--- config.mk ---
export PLATFORM = asap7
export DESIGN_NAME = cam_insert_ctrl
export DESIGN_NICKNAME = d
export VERILOG_FILES = /design/src/rtl/cam_insert_ctrl.sv
export SDC_FILE = /design/constraint.sdc
export NUM_CORES = 1
export LEC_CHECK = 0
export ABC_AREA = 1
export BUFFER_PORTS_ARGS = -buffer_cell BUFx4_ASAP7_75t_R
export CORE_ASPECT_RATIO = 0.8
export CORE_UTILIZATION = 50
export CORNER = TC
export CTS_CLUSTER_DIAMETER = 40
export DETAILED_ROUTE_END_ITERATION = 6
export HOLD_SLACK_MARGIN = 2.0
export PLACE_DENSITY = 0.8
export SLEW_MARGIN = 20
export SYNTH_ARGS = -nofsm -noshare
export SYNTH_HDL_FRONTEND = slang
export SYNTH_SLANG_ARGS = --single-unit
--- constraint.sdc ---
# times in ps, capacitances in fF
create_clock -name clk -period 660 [get_ports clk]
set_input_delay 66 -clock clk [delete_from_list [all_inputs] [get_ports clk]]
set_output_delay 66 -clock clk [all_outputs]
set_load 0.5 [all_outputs]
--- src/rtl/cam_insert_ctrl.sv ---
// Request-level front end for the block-RAM CAM: duplicate check, lowest-free
// allocation, CAM write issue and one address/status response per request.
module cam_insert_ctrl #(
    parameter int DATA_WIDTH = 64,
    parameter int ADDR_WIDTH = 5
) (
    input  logic                  clk,
    input  logic                  rst_n,
    input  logic [DATA_WIDTH-1:0] req_data,
    input  logic                  req_delete,
    input  logic                  req_valid,
    output logic                  req_ready,
    output logic [ADDR_WIDTH-1:0] resp_addr,
    output logic [1:0]            resp_status,
    output logic                  resp_valid,
    input  logic                  resp_ready,
    output logic [ADDR_WIDTH-1:0] cam_write_addr,
    output logic [DATA_WIDTH-1:0] cam_write_data,
    output logic                  cam_write_delete,
    output logic                  cam_write_enable,
    input  logic                  cam_write_busy,
    output logic [DATA_WIDTH-1:0] cam_compare_data,
    input  logic                  cam_match,
    input  logic [ADDR_WIDTH-1:0] cam_match_addr,
    output logic [ADDR_WIDTH:0]   occupancy
);

    localparam int ENTRIES = 1 << ADDR_WIDTH;

    localparam logic [1:0] ST_OK        = 2'd0;
    localparam logic [1:0] ST_DUPLICATE = 2'd1;
    localparam logic [1:0] ST_FULL      = 2'd2;
    localparam logic [1:0] ST_NOT_FOUND = 2'd3;

    typedef enum logic [2:0] {
        S_IDLE,
        S_LOOKUP,
        S_CHECK,
        S_WRITE,
        S_RESP
    } state_t;

    state_t                  state_q, state_d;
    logic [ENTRIES-1:0]      valid_map_q, valid_map_d;
    logic [ADDR_WIDTH:0]     occ_q, occ_d;
    logic [DATA_WIDTH-1:0]   key_q, key_d;
    logic                    del_q, del_d;
    logic [ADDR_WIDTH-1:0]   resp_addr_q, resp_addr_d;
    logic [1:0]              resp_status_q, resp_status_d;
    logic                    full;
    logic                    in_write;

    // Scan downward so the last hit written is the lowest-index free entry.
    function automatic logic [ADDR_WIDTH-1:0] lowest_free(input logic [ENTRIES-1:0] map);
        lowest_free = '0;
        for (int i = ENTRIES - 1; i >= 0; i--) begin
            if (!map[i]) lowest_free = ADDR_WIDTH'(i);
        end
    endfunction

    assign full = (occ_q == (ADDR_WIDTH + 1)'(ENTRIES));

    always_ff @(posedge clk or negedge rst_n) begin
        if (!rst_n) begin
            state_q       <= S_IDLE;
            valid_map_q   <= '0;
            occ_q         <= '0;
            key_q         <= '0;
            del_q         <= 1'b0;
            resp_addr_q   <= '0;
            resp_status_q <= ST_OK;
        end else begin
            state_q       <= state_d;
            valid_map_q   <= valid_map_d;
            occ_q         <= occ_d;
            key_q         <= key_d;
            del_q         <= del_d;
            resp_addr_q   <= resp_addr_d;
            resp_status_q <= resp_status_d;
        end
    end

    always_comb begin
        state_d       = state_q;
        valid_map_d   = valid_map_q;
        occ_d         = occ_q;
        key_d         = key_q;
        del_d         = del_q;
        resp_addr_d   = resp_addr_q;
        resp_status_d = resp_status_q;
        case (state_q)
            S_IDLE: begin
                if (req_valid) begin
                    key_d   = req_data;
                    del_d   = req_delete;
                    state_d = S_LOOKUP;
                end
            end
            // Waiting out busy also guarantees the compare key has settled for a cycle.
            S_LOOKUP: begin
                if (!cam_write_busy) state_d = S_CHECK;
            end
            S_CHECK: begin
                if (!del_q) begin
                    if (cam_match) begin
                        resp_status_d = ST_DUPLICATE;
                        resp_addr_d   = cam_match_addr;
                        state_d       = S_RESP;
                    end else if (full) begin
                        resp_status_d = ST_FULL;
                        resp_addr_d   = '0;
                        state_d       = S_RESP;
                    end else begin
                        resp_status_d = ST_OK;
                        resp_addr_d   = lowest_free(valid_map_q);
                        state_d       = S_WRITE;
                    end
                end else if (cam_match) begin
                    resp_status_d = ST_OK;
                    resp_addr_d   = cam_match_addr;
                    state_d       = S_WRITE;
                end else begin
                    resp_status_d = ST_NOT_FOUND;
                    resp_addr_d   = '0;
                    state_d       = S_RESP;
                end
            end
            S_WRITE: begin
                valid_map_d[resp_addr_q] = !del_q;
                occ_d   = del_q ? occ_q - (ADDR_WIDTH + 1)'(1) : occ_q + (ADDR_WIDTH + 1)'(1);
                state_d = S_RESP;
            end
            S_RESP: begin
                if (resp_ready) state_d = S_IDLE;
            end
            default: state_d = S_IDLE;
        endcase
    end

    assign in_write         = (state_q == S_WRITE);
    assign req_ready        = (state_q == S_IDLE);
    assign resp_valid       = (state_q == S_RESP);
    assign resp_addr        = resp_addr_q;
    assign resp_status      = resp_status_q;
    assign cam_write_enable = in_write;
    assign cam_write_addr   = in_write ? resp_addr_q : '0;
    assign cam_write_data   = in_write ? key_q : '0;
    assign cam_write_delete = in_write & del_q;
    assign cam_compare_data = key_q;
    assign occupancy        = occ_q;

endmodule

==> out/summary.txt, run 1 <==
RR Startpoint -> state_q[1]
WL final -> 2.14 mm
CP startpoint -> state_q[1]
GPL Wtd Cong -> 0.566
CP bufs+invs -> 3
Clk sinks -> 113
First-pass iteration count of the detailed router -> 4
Pleak -> 104 nW
Worst-Margin Slew -> 212 ps
Min-Delay Path Class -> in2async
First-pass GRT wire length -> 3.39 mm
Final Hold Fails -> 0
Share of post-route cells with drive strength above 1 -> 0.357
CP top delay family -> buffers and inverters
# Max-Cap Violations -> 0
Status -> finished clean
Highest ir drop seen on vdd -> 2.99 mV
Hold Slack -> 9.96 ps
Die height -> 14.0 µm
Mapped Area -> 90.5 µm²
Via count -> 7239
Syn Area/Cell -> 0.130 µm²
Fin crit period -> 455 ps
Clk root buf -> BUFx4
Final setup TNS -> 0 ps
Final nets -> 1093
Slowest library cell on the worst path -> BUFx3
DRT antenna net count -> 0
Max-slew violations -> 0
Synth area leader -> DFFASRHQNx1
CORE AREA -> 178 µm²
Final setup viols -> 0
Clk_skew -> 5.91 ps
WL per Instance -> 1.92 µm
CTS Buf Count -> 17
Startpoint Class -> flip-flop
Area growth syn-to-layout -> 36.8%
Pin count of the biggest net entering global routing -> 84
Seq/Total Area, Yosys -> 0.473
Seq cells post-synth -> 113
Depth of the CTS H-tree -> 4
Post-CTS sizing -> 0
GR Overflow Total -> 0
Ant diodes -> 0
Die W -> 17.0 µm
Crit Path Category -> reg2out
Clk buf depth -> 2
Distinct cells, synth -> 29
Iteration-0 DRC Markers -> 170
Critical Path, Cell by Cell -> INVx1 -> NAND2x1 -> NOR2x1 -> BUFx3 -> AND2x2 -> BUFx4
Period utilization -> 0.690
Vias per cell -> 6.49
PD cells -> 9330 nW/µm²
Max stage delay on crit path -> 87 ps
Remaining DRCs -> 0
Crit end category -> output port
RSZ-0062 raised after global routing -> false
Ys Warns -> 1
Worst-skew pair later-pin latency -> 84 ps
Fmax -> 2200 MHz
Ports -> 226
Worst Path Arrival -> 389 ps
Post-CTS setup buffer count -> 0
PortBufs -> 225
Filler instances -> 969
Num rows -> 44
Vias in the first global route -> 6776
Crit Path Max Fanout -> 83
TritonCTS clock tree -> done
Area contributors post-synth -> DFFASRHQNx1 47%, AO21x1 9.4%, AND3x1 8.3%
Die Area -> 239 µm²
GRT Total Usage -> 0.112
CTS clk-pin slew, worst paths -> 14 ps
Area occupied by multi-input gates -> 39.6 µm²
Post-synthesis instance total -> 694
Worst slew margin -> 0.337
Area share of the largest cell type after synthesis -> 0.473
Initial Util -> 0.508
Sequential cell area -> 42.8 µm²
Cts hold-fix bufs -> 0
Crit path required time -> 594 ps
Final HPWL DP -> 1.59 mm
area by class of cell:
| class | count | share of cell area |
|---|---|---|
| Multi-Input combinational cell | 426 | 0.320 |
| Clock buffer | 26 | 0.0394 |
| Clock inverter | 5 | 0.00365 |
| Tap cell | 88 | 0.0207 |
| Inverter | 115 | 0.0414 |
| Sequential cell | 113 | 0.346 |
| Tie cell | 113 | 0.0399 |
| Timing Repair Buffer | 230 | 0.189 |
flip-flops by register name, indices dropped and copies added (netlist names):
name and flops:
cam_compare_data 64, resp_addr 5, state_q 3, resp_status 2, occupancy 6, del_q 1
valid_map_q 32
worst reg2reg max path: stages (launching register included):
cell         delay [ps]
DFFASRHQNx1          68
INVx1                20
NAND2x1              16
NOR2x1               19
BUFx3                88
AND3x1               94
NAND2x1              28
NAND2x1              16
OA21x2               23
cell usage after synthesis:
cell type,number
AND2x2,77
OR3x1,10
XNOR2x2,1
INVx3,1
BUFx6f,1
AND3x1,86
INVx2,2
AND4x1,1
DFFASRHQNx1,113
INVx1,111
OAI21x1,12
AOI21x1,15
AND5x1,1
AOI22x1,4
AO21x1,97
NOR2x1,40
XOR2x2,7
TIEHIx1,1
BUFx2,38
AOI211x1,1
FAx1,1
NAND2x2,1
AO22x1,1
NAND2x1,51
OA21x2,15
INVx4,1
AO32x1,3
OR5x1,1
NOR2x2,1
through the flow:
| stage | total power (W) | util | area (µm²) | instances | setup WS [ps] |
|---|---|---|---|---|---|
| floorplan | 0.000724 | - | 95.4 | 806 | 333 |
| global placement | 0.000916 | 0.664 | 118 | 1085 | 268 |
| detailed placement | 0.000920 | 0.664 | 118 | 1085 | 259 |
| CTS | 0.00116 | 0.694 | 124 | 1116 | 212 |
| global route | 0.00120 | 0.694 | 124 | 1116 | 187 |
| finish | 0.00116 | 0.694 | 124 | 1116 | 205 |
per-layer routing:
| metal | track usage | routed length, µm | up-vias |
|---|---|---|---|
| M3 | 0.196 | 921 | 594 |
| M2 | 0.260 | 762 | 3764 |
| M5 | 0.0445 | 134 | 0 |
| M1 | - | - | 2730 |
| M7 | 0 | 0 | - |
| M4 | 0.0566 | 321 | 151 |
| M6 | 0 | 0 | 0 |
logic make-up (layout without fill, tap and decap cells):
family	after synthesis	count (layout)	synth area share
simple gates	269	269	0.262
buf+inv	154	376	0.0889
compound gates	148	148	0.159
flops	113	113	0.473
xor+xnor	8	8	0.0142
fa+ha+maj	1	1	0.00225
other cells	1	113	0.000483
power breakdown:
part | total, W | internal [W] | leakage (nW) | switching, W
Combinational | 0.000541 | 0.000286 | 77.9 | 0.000255
Sequential | 0.000375 | 0.000316 | 18.4 | 0.0000588
Clock | 0.000240 | 0.000154 | 7.72 | 0.0000863
placed cells by master (no fill, tap or decap), types with 3 or more instances in the layout:
| master | instances |
|---|---|
| AO21x1 | 97 |
| OR3x1 | 10 |
| AND3x1 | 86 |
| XOR2x2 | 7 |
| NOR2x1 | 40 |
| AOI21x1 | 15 |
| AND2x2 | 77 |
| INVx4 | 3 |
| OAI21x1 | 12 |
| DFFASRHQNx1 | 113 |
| OA21x2 | 15 |
| BUFx3 | 5 |
| INVx1 | 111 |
| AO32x1 | 3 |
| BUFx10 | 21 |
| NAND2x1 | 51 |
| AOI22x1 | 4 |
| BUFx4 | 226 |
| TIEHIx1 | 113 |
final timing paths:
| kind | to | slack, ps | cells past startpoint |
|---|---|---|---|
| max | cam_write_addr[4] | 205 | 6 |
| min | valid_map_q[31] | 10 | 1 |
| max reg2reg | valid_map_q[18] | 268 | 8 |
| min reg2reg | resp_status[1] | 58 | 1 |
| max in group asynchronous | cam_compare_data[16] | 492 | 2 |
| min in group clk | resp_addr[1] | 14 | 3 |
Note: power is estimated with default switching activity, not from simulation.
==> inputs of run 2 (changes only) <==
Settings changed: CORE_UTILIZATION 50 to 48.
Clock period 660 ps to 390 ps, I/O delays scaled along.
==> run 2 against run 1 <==
- the flow now finishes with violations (setup timing)
- wire length grew 6.0%
- via count rose by 7.3%
- worst hold slack worse by 3.8 ps
- combinational power rose by 77%
- critical path type unchanged
- sequential power rose by 68%
- core utilization is 1.2 points higher
- setup slack worse by 250 ps
- global-route usage is essentially flat
- first-iteration DRC count increased by 8.8%
- sequential share of layout area is 1.9 points lower
==> out/summary.txt, run 2 (synthesis gave the netlist of run 1 again) <==
Status -> finished with violations
Failing checks -> setup timing
Pre-CTS WS -> 44.6 ps
PortBufs -> 225
Max stage delay on crit path -> 67 ps
First-pass iteration count of the detailed router -> 4
Clk buf depth -> 2
Die W -> 17.4 µm
DRT antenna net count -> 0
Crit Path Max Fanout -> 76
Pleak -> 112 nW
Clk pwr share -> 0.210
GR Overflow Total -> 0
Min-Delay Path Class -> in2reg
CP top delay family -> simple AND/OR/NAND/NOR gates
First-pass GRT wire length -> 3.62 mm
Final HPWL DP -> 1.63 mm
Fmax -> 2290 MHz
Ports -> 226
Switching power -> 0.000696 W
Die Area -> 248 µm²
Share of total power in sequential cells -> 0.313
Initial Util -> 0.488
Pin count of the biggest net entering global routing -> 77
CTS Buf Count -> 17
Final Hold Fails -> 0
Num rows -> 45
Startpoint Class -> flip-flop
Commonest non-fill, non-tap cell in the layout -> BUFx4
GPL Wtd Cong -> 0.572
PD cells -> 15300 nW/µm²
Worst setup margin -> -45.8 ps
WL per Instance -> 1.88 µm
Fin crit period -> 436 ps
Power Internal -> 0.00131 W
Remaining DRCs -> 0
Final setup viols -> 45
CORE AREA -> 186 µm²
Via count -> 7765
Critical Path, Cell by Cell -> INVx1 -> NAND2x1 -> NOR2x2 -> BUFx12f -> AND2x2 -> BUFx4
Clk_skew -> 5.48 ps
Gate power share -> 0.478
Max reg flops -> 64
Dpl cell area -> 119 µm²
Crit Path Category -> reg2out
CTS clk-pin slew, worst paths -> 13 ps
Share of post-route cells with drive strength above 1 -> 0.409
Final setup TNS -> -1313 ps
Slowest library cell on the worst path -> DFFASRHQNx1
Final nets -> 1181
Die height -> 14.3 µm
Period utilization -> 1.12
# Max-Cap Violations -> 0
Iteration-0 DRC Markers -> 185
Ant diodes -> 0
TritonCTS clock tree -> done
Vias per cell -> 6.43
Most frequent cells in the layout -> 226 x BUFx4, 113 x DFFASRHQNx1, 113 x TIEHIx1
Vias in the first global route -> 7349
Worst Path Arrival -> 397 ps
GRT Total Usage -> 0.112
Hold Slack -> 6.13 ps
Switching Share -> 0.346
Post-CTS setup buffer count -> 0
Depth of the CTS H-tree -> 4
CP bufs+invs -> 3
Worst-Margin Slew -> 222 ps
Worst-skew pair later-pin latency -> 83 ps
WL final -> 2.27 mm
Crit end category -> output port
Max-slew violations -> 0
Crit path required time -> 351 ps
Highest ir drop seen on vdd -> 5.42 mV
Clk sinks -> 113
Clk root buf -> BUFx4
Worst slew margin -> 0.306
Area growth syn-to-layout -> 44.9%
Final Cell Area -> 131 µm²
## run 2: worst paths after layout
kind,startpoint,end,slack [ps],depth (start not counted)
setup reg to reg,valid_map_q[30],resp_addr[0],48,17
setup / recovery,state_q[1],cam_write_data[13],-46,6
max in group asynchronous,rst_n,cam_compare_data[42],284,4
min in group asynchronous,rst_n,valid_map_q[1],13,4
hold reg to reg,resp_status[1],resp_status[1],56,1
hold / removal,resp_ready,state_q[2],6,4
## run 2: routing by layer
metal  routed length [µm]  GRT usage  share of wire
M7                      0          0              0
M3                   1060      0.210           0.47
M5                    109     0.0384          0.048
M6                      0          0              0
M2                    791      0.257           0.35
M4                    305     0.0492           0.13
## run 2: cell type report
class	instances	area (µm²)
well taps	90	2.62
repair buffers	318	30.2
tie cells	113	4.94
clock inverters	5	0.408
inverters	115	5.13
clock buffers	27	5.16
flip-flops and latches	113	42.8
fillers	913	54.5
multi-input cells	426	39.8
## run 2: metrics by stage
step / total power (W) / utilization / std cells
2_1_floorplan: 0.00123 / - / 806
3_5_place_dp: 0.00156 / 0.642 / 1091
6_report: 0.00201 / 0.706 / 1207
3_3_place_gp: 0.00156 / 0.642 / 1091
5_1_grt: 0.00208 / 0.706 / 1207
4_1_cts: 0.00201 / 0.705 / 1206
## run 2: worst reg2reg max path, stage by stage (launching register included)
cell         delay [ps]
DFFASRHQNx1          77
OAI21x1              23
AOI21x1              13
OAI21x1              15
AOI21x1              12
OAI21x1              15
AOI21x1              13
OAI21x1              16
AOI21x1              13
OAI21x1              16
AOI21x1              13
OAI21x1              16
AOI21x1              14
OAI21x1              15
AOI21x1              12
OAI21x1              16
NAND2x1              12
AOI21x1              13
## run 2: what timing repair did
action,in CTS,in global routing
hold buffers,83,1
setup endpoints to repair,65,65
endpoints found under the hold margin,120,1
gates resized for setup,2,5
pin swaps,0,0
## run 2: power by group through the flow
stage	registers [W]	logic, W	clock network, W
after floorplan	0.000619	0.000607	0
after global placement	0.000630	0.000928	0
after detailed placement	0.000631	0.000934	0
after CTS	0.000627	0.000955	0.000423
after global routing	0.000637	0.00101	0.000436
final	0.000629	0.000960	0.000421
==> inputs of run 3 (changes only) <==
Settings changed: CORE_ASPECT_RATIO 0.8 to not set, CORE_UTILIZATION 48 to 35, PLACE_DENSITY 0.8 to 0.63, TNS_END_PERCENT set to 10.
==> run 3 against run 2 <==
- final cell count is 2.5% higher
- non-clock buffer count is 2 higher
- core utilization is 19 points lower
- clock-buffer cell count is 10 lower
- largest power group unchanged
- critical path type unchanged
- total power is 1.7% lower
- global-route usage is 2.4 points lower
- critical path depth is 1 lower
- sequential share of layout area is 0.40 points lower
- the run now ends clean
- via count is 0.36% lower
- combinational power hardly changed
- die area is 32% higher
==> out/summary.txt, run 3 (synthesis gave the netlist of run 1 again) <==
Status -> finished clean
Initial Util -> 0.354
Clk pwr share -> 0.199
Power Internal -> 0.00124 W
GR Overflow Total -> 0
Commonest non-fill, non-tap cell in the layout -> BUFx4
Fin crit period -> 369 ps
Clk buf depth -> 2
CORE AREA -> 255 µm²
# Max-Cap Violations -> 0
WL per Instance -> 1.90 µm
Flop-to-flop setup slack -> 46 ps
Final Hold Fails -> 0
Ant diodes -> 0
Min-Delay Path Class -> in2reg
CTS Buf Count -> 17
Gate power share -> 0.484
Final HPWL DP -> 1.70 mm
Pre-CTS WS -> 46.0 ps
Area growth syn-to-layout -> 46.7%
Final nets -> 1183
Max stage delay on crit path -> 74 ps
Worst-Margin Slew -> 155 ps
Clk sinks -> 113
Crit path required time -> 351 ps
CTS clk-pin slew, worst paths -> 17 ps
Crit Path Category -> reg2out
Max reg flops -> 64
Share of total power in sequential cells -> 0.316
Startpoint Class -> flip-flop
Max-slew violations -> 0
First-pass GRT wire length -> 3.70 mm
Switching power -> 0.000734 W
Vias in the first global route -> 7250
DRT antenna net count -> 0
Finished Layout Cells -> 1237
Die height -> 18.1 µm
PD cells -> 14900 nW/µm²
GPL Wtd Cong -> 0.594
Fmax -> 2710 MHz
Critical Path, Cell by Cell -> NAND2x1 -> NOR2x2 -> BUFx12f -> AND2x2 -> BUFx4
Iteration-0 DRC Markers -> 138
RSZ-0062 raised after global routing -> false
Worst setup margin -> 21.3 ps
Depth of the CTS H-tree -> 4
Highest ir drop seen on vdd -> 4.53 mV
Switching Share -> 0.371
Clk root buf -> BUFx4
Remaining DRCs -> 0
PortBufs -> 225
Pin count of the biggest net entering global routing -> 78
Crit Path Max Fanout -> 77
Via count -> 7737
Worst slew margin -> 0.517
Placed Instances -> 1118
Num rows -> 59
Worst-skew pair later-pin latency -> 84 ps
Pleak -> 111 nW
Die W -> 18.1 µm
Slowest library cell on the worst path -> DFFASRHQNx1
Clk_skew -> 5.25 ps
Vias per cell -> 6.25
Ports -> 226
Worst Path Arrival -> 330 ps
Filler instances -> 1321
GRT Total Usage -> 0.0882
Crit end category -> output port
First-pass iteration count of the detailed router -> 4
Period utilization -> 0.945
Most frequent cells in the layout -> 226 x BUFx4, 113 x DFFASRHQNx1, 113 x TIEHIx1
TritonCTS clock tree -> done
WL final -> 2.36 mm
Die Area -> 327 µm²
Final setup viols -> 0
Share of post-route cells with drive strength above 1 -> 0.411
-- run 3: worst paths after layout --
path,from,endpoint,cells past startpoint
setup / recovery,state_q[2],cam_write_data[55],5
hold / removal,req_data[39],cam_compare_data[39],4
setup reg to reg,valid_map_q[30],resp_addr[0],17
hold reg to reg,resp_status[1],resp_status[1],1
max in group asynchronous,rst_n,cam_compare_data[29],4
min in group asynchronous,rst_n,valid_map_q[16],3
-- run 3: power by group through the flow --
stage / logic (W) / clock network (W) / registers (W)
after floorplan: 0.000607 / 0 / 0.000619
after global routing: 0.00101 / 0.000410 / 0.000634
final: 0.000957 / 0.000394 / 0.000625
after global placement: 0.000936 / 0 / 0.000629
after CTS: 0.000960 / 0.000399 / 0.000624
after detailed placement: 0.000939 / 0 / 0.000629
-- run 3: worst max-delay path, delay by kind of cell (launching register included) --
kind          cells  cell delay (ps)
simple gates      3               93
flops             1               74
buf+inv           2               57
-- run 3: layout make-up --
cell class | instances | area [µm²] | share of cell area
Clock inverter | 15 | 2.97 | 0.0224
Clock buffer | 17 | 3.37 | 0.0254
Multi-Input combinational cell | 426 | 39.7 | 0.299
Tie cell | 113 | 4.94 | 0.0372
Timing Repair Buffer | 320 | 30.4 | 0.229
Inverter | 115 | 5.13 | 0.0386
Tap cell | 118 | 3.44 | 0.0259
Sequential cell | 113 | 42.8 | 0.323
-- run 3: per-layer routing --
metal,wire length (µm),track usage,vias to the layer above,part of all wire
M7,0,0,-,0
M6,0,0,0,0
M5,90,0.0247,0,0.038
M4,309,0.0501,116,0.13
M3,1020,0.156,519,0.43
M2,935,0.209,4191,0.40
M1,-,-,2911,-
-- run 3: what timing repair did --
item	CTS	global route
resized for setup	2	3
setup buffers	0	1
setup endpoints to repair	66	68
endpoints found under the hold margin	132	0
cloned	0	0
hold buffers	86	0
-- run 3: metrics by stage --
stage | setup TNS (ps) | hold slack, ps | total power, W | utilization | cell area [µm²]
final | 0 | 10.5 | 0.00198 | 0.520 | 133
after global routing | 0 | 5.58 | 0.00205 | 0.520 | 133
after CTS | -181 | 7.18 | 0.00198 | 0.519 | 133
after detailed placement | 0 | 56.7 | 0.00157 | 0.469 | 120
after global placement | 0 | 56.5 | 0.00157 | 0.469 | 120
after floorplan | 0 | 17.8 | 0.00123 | - | 95.4
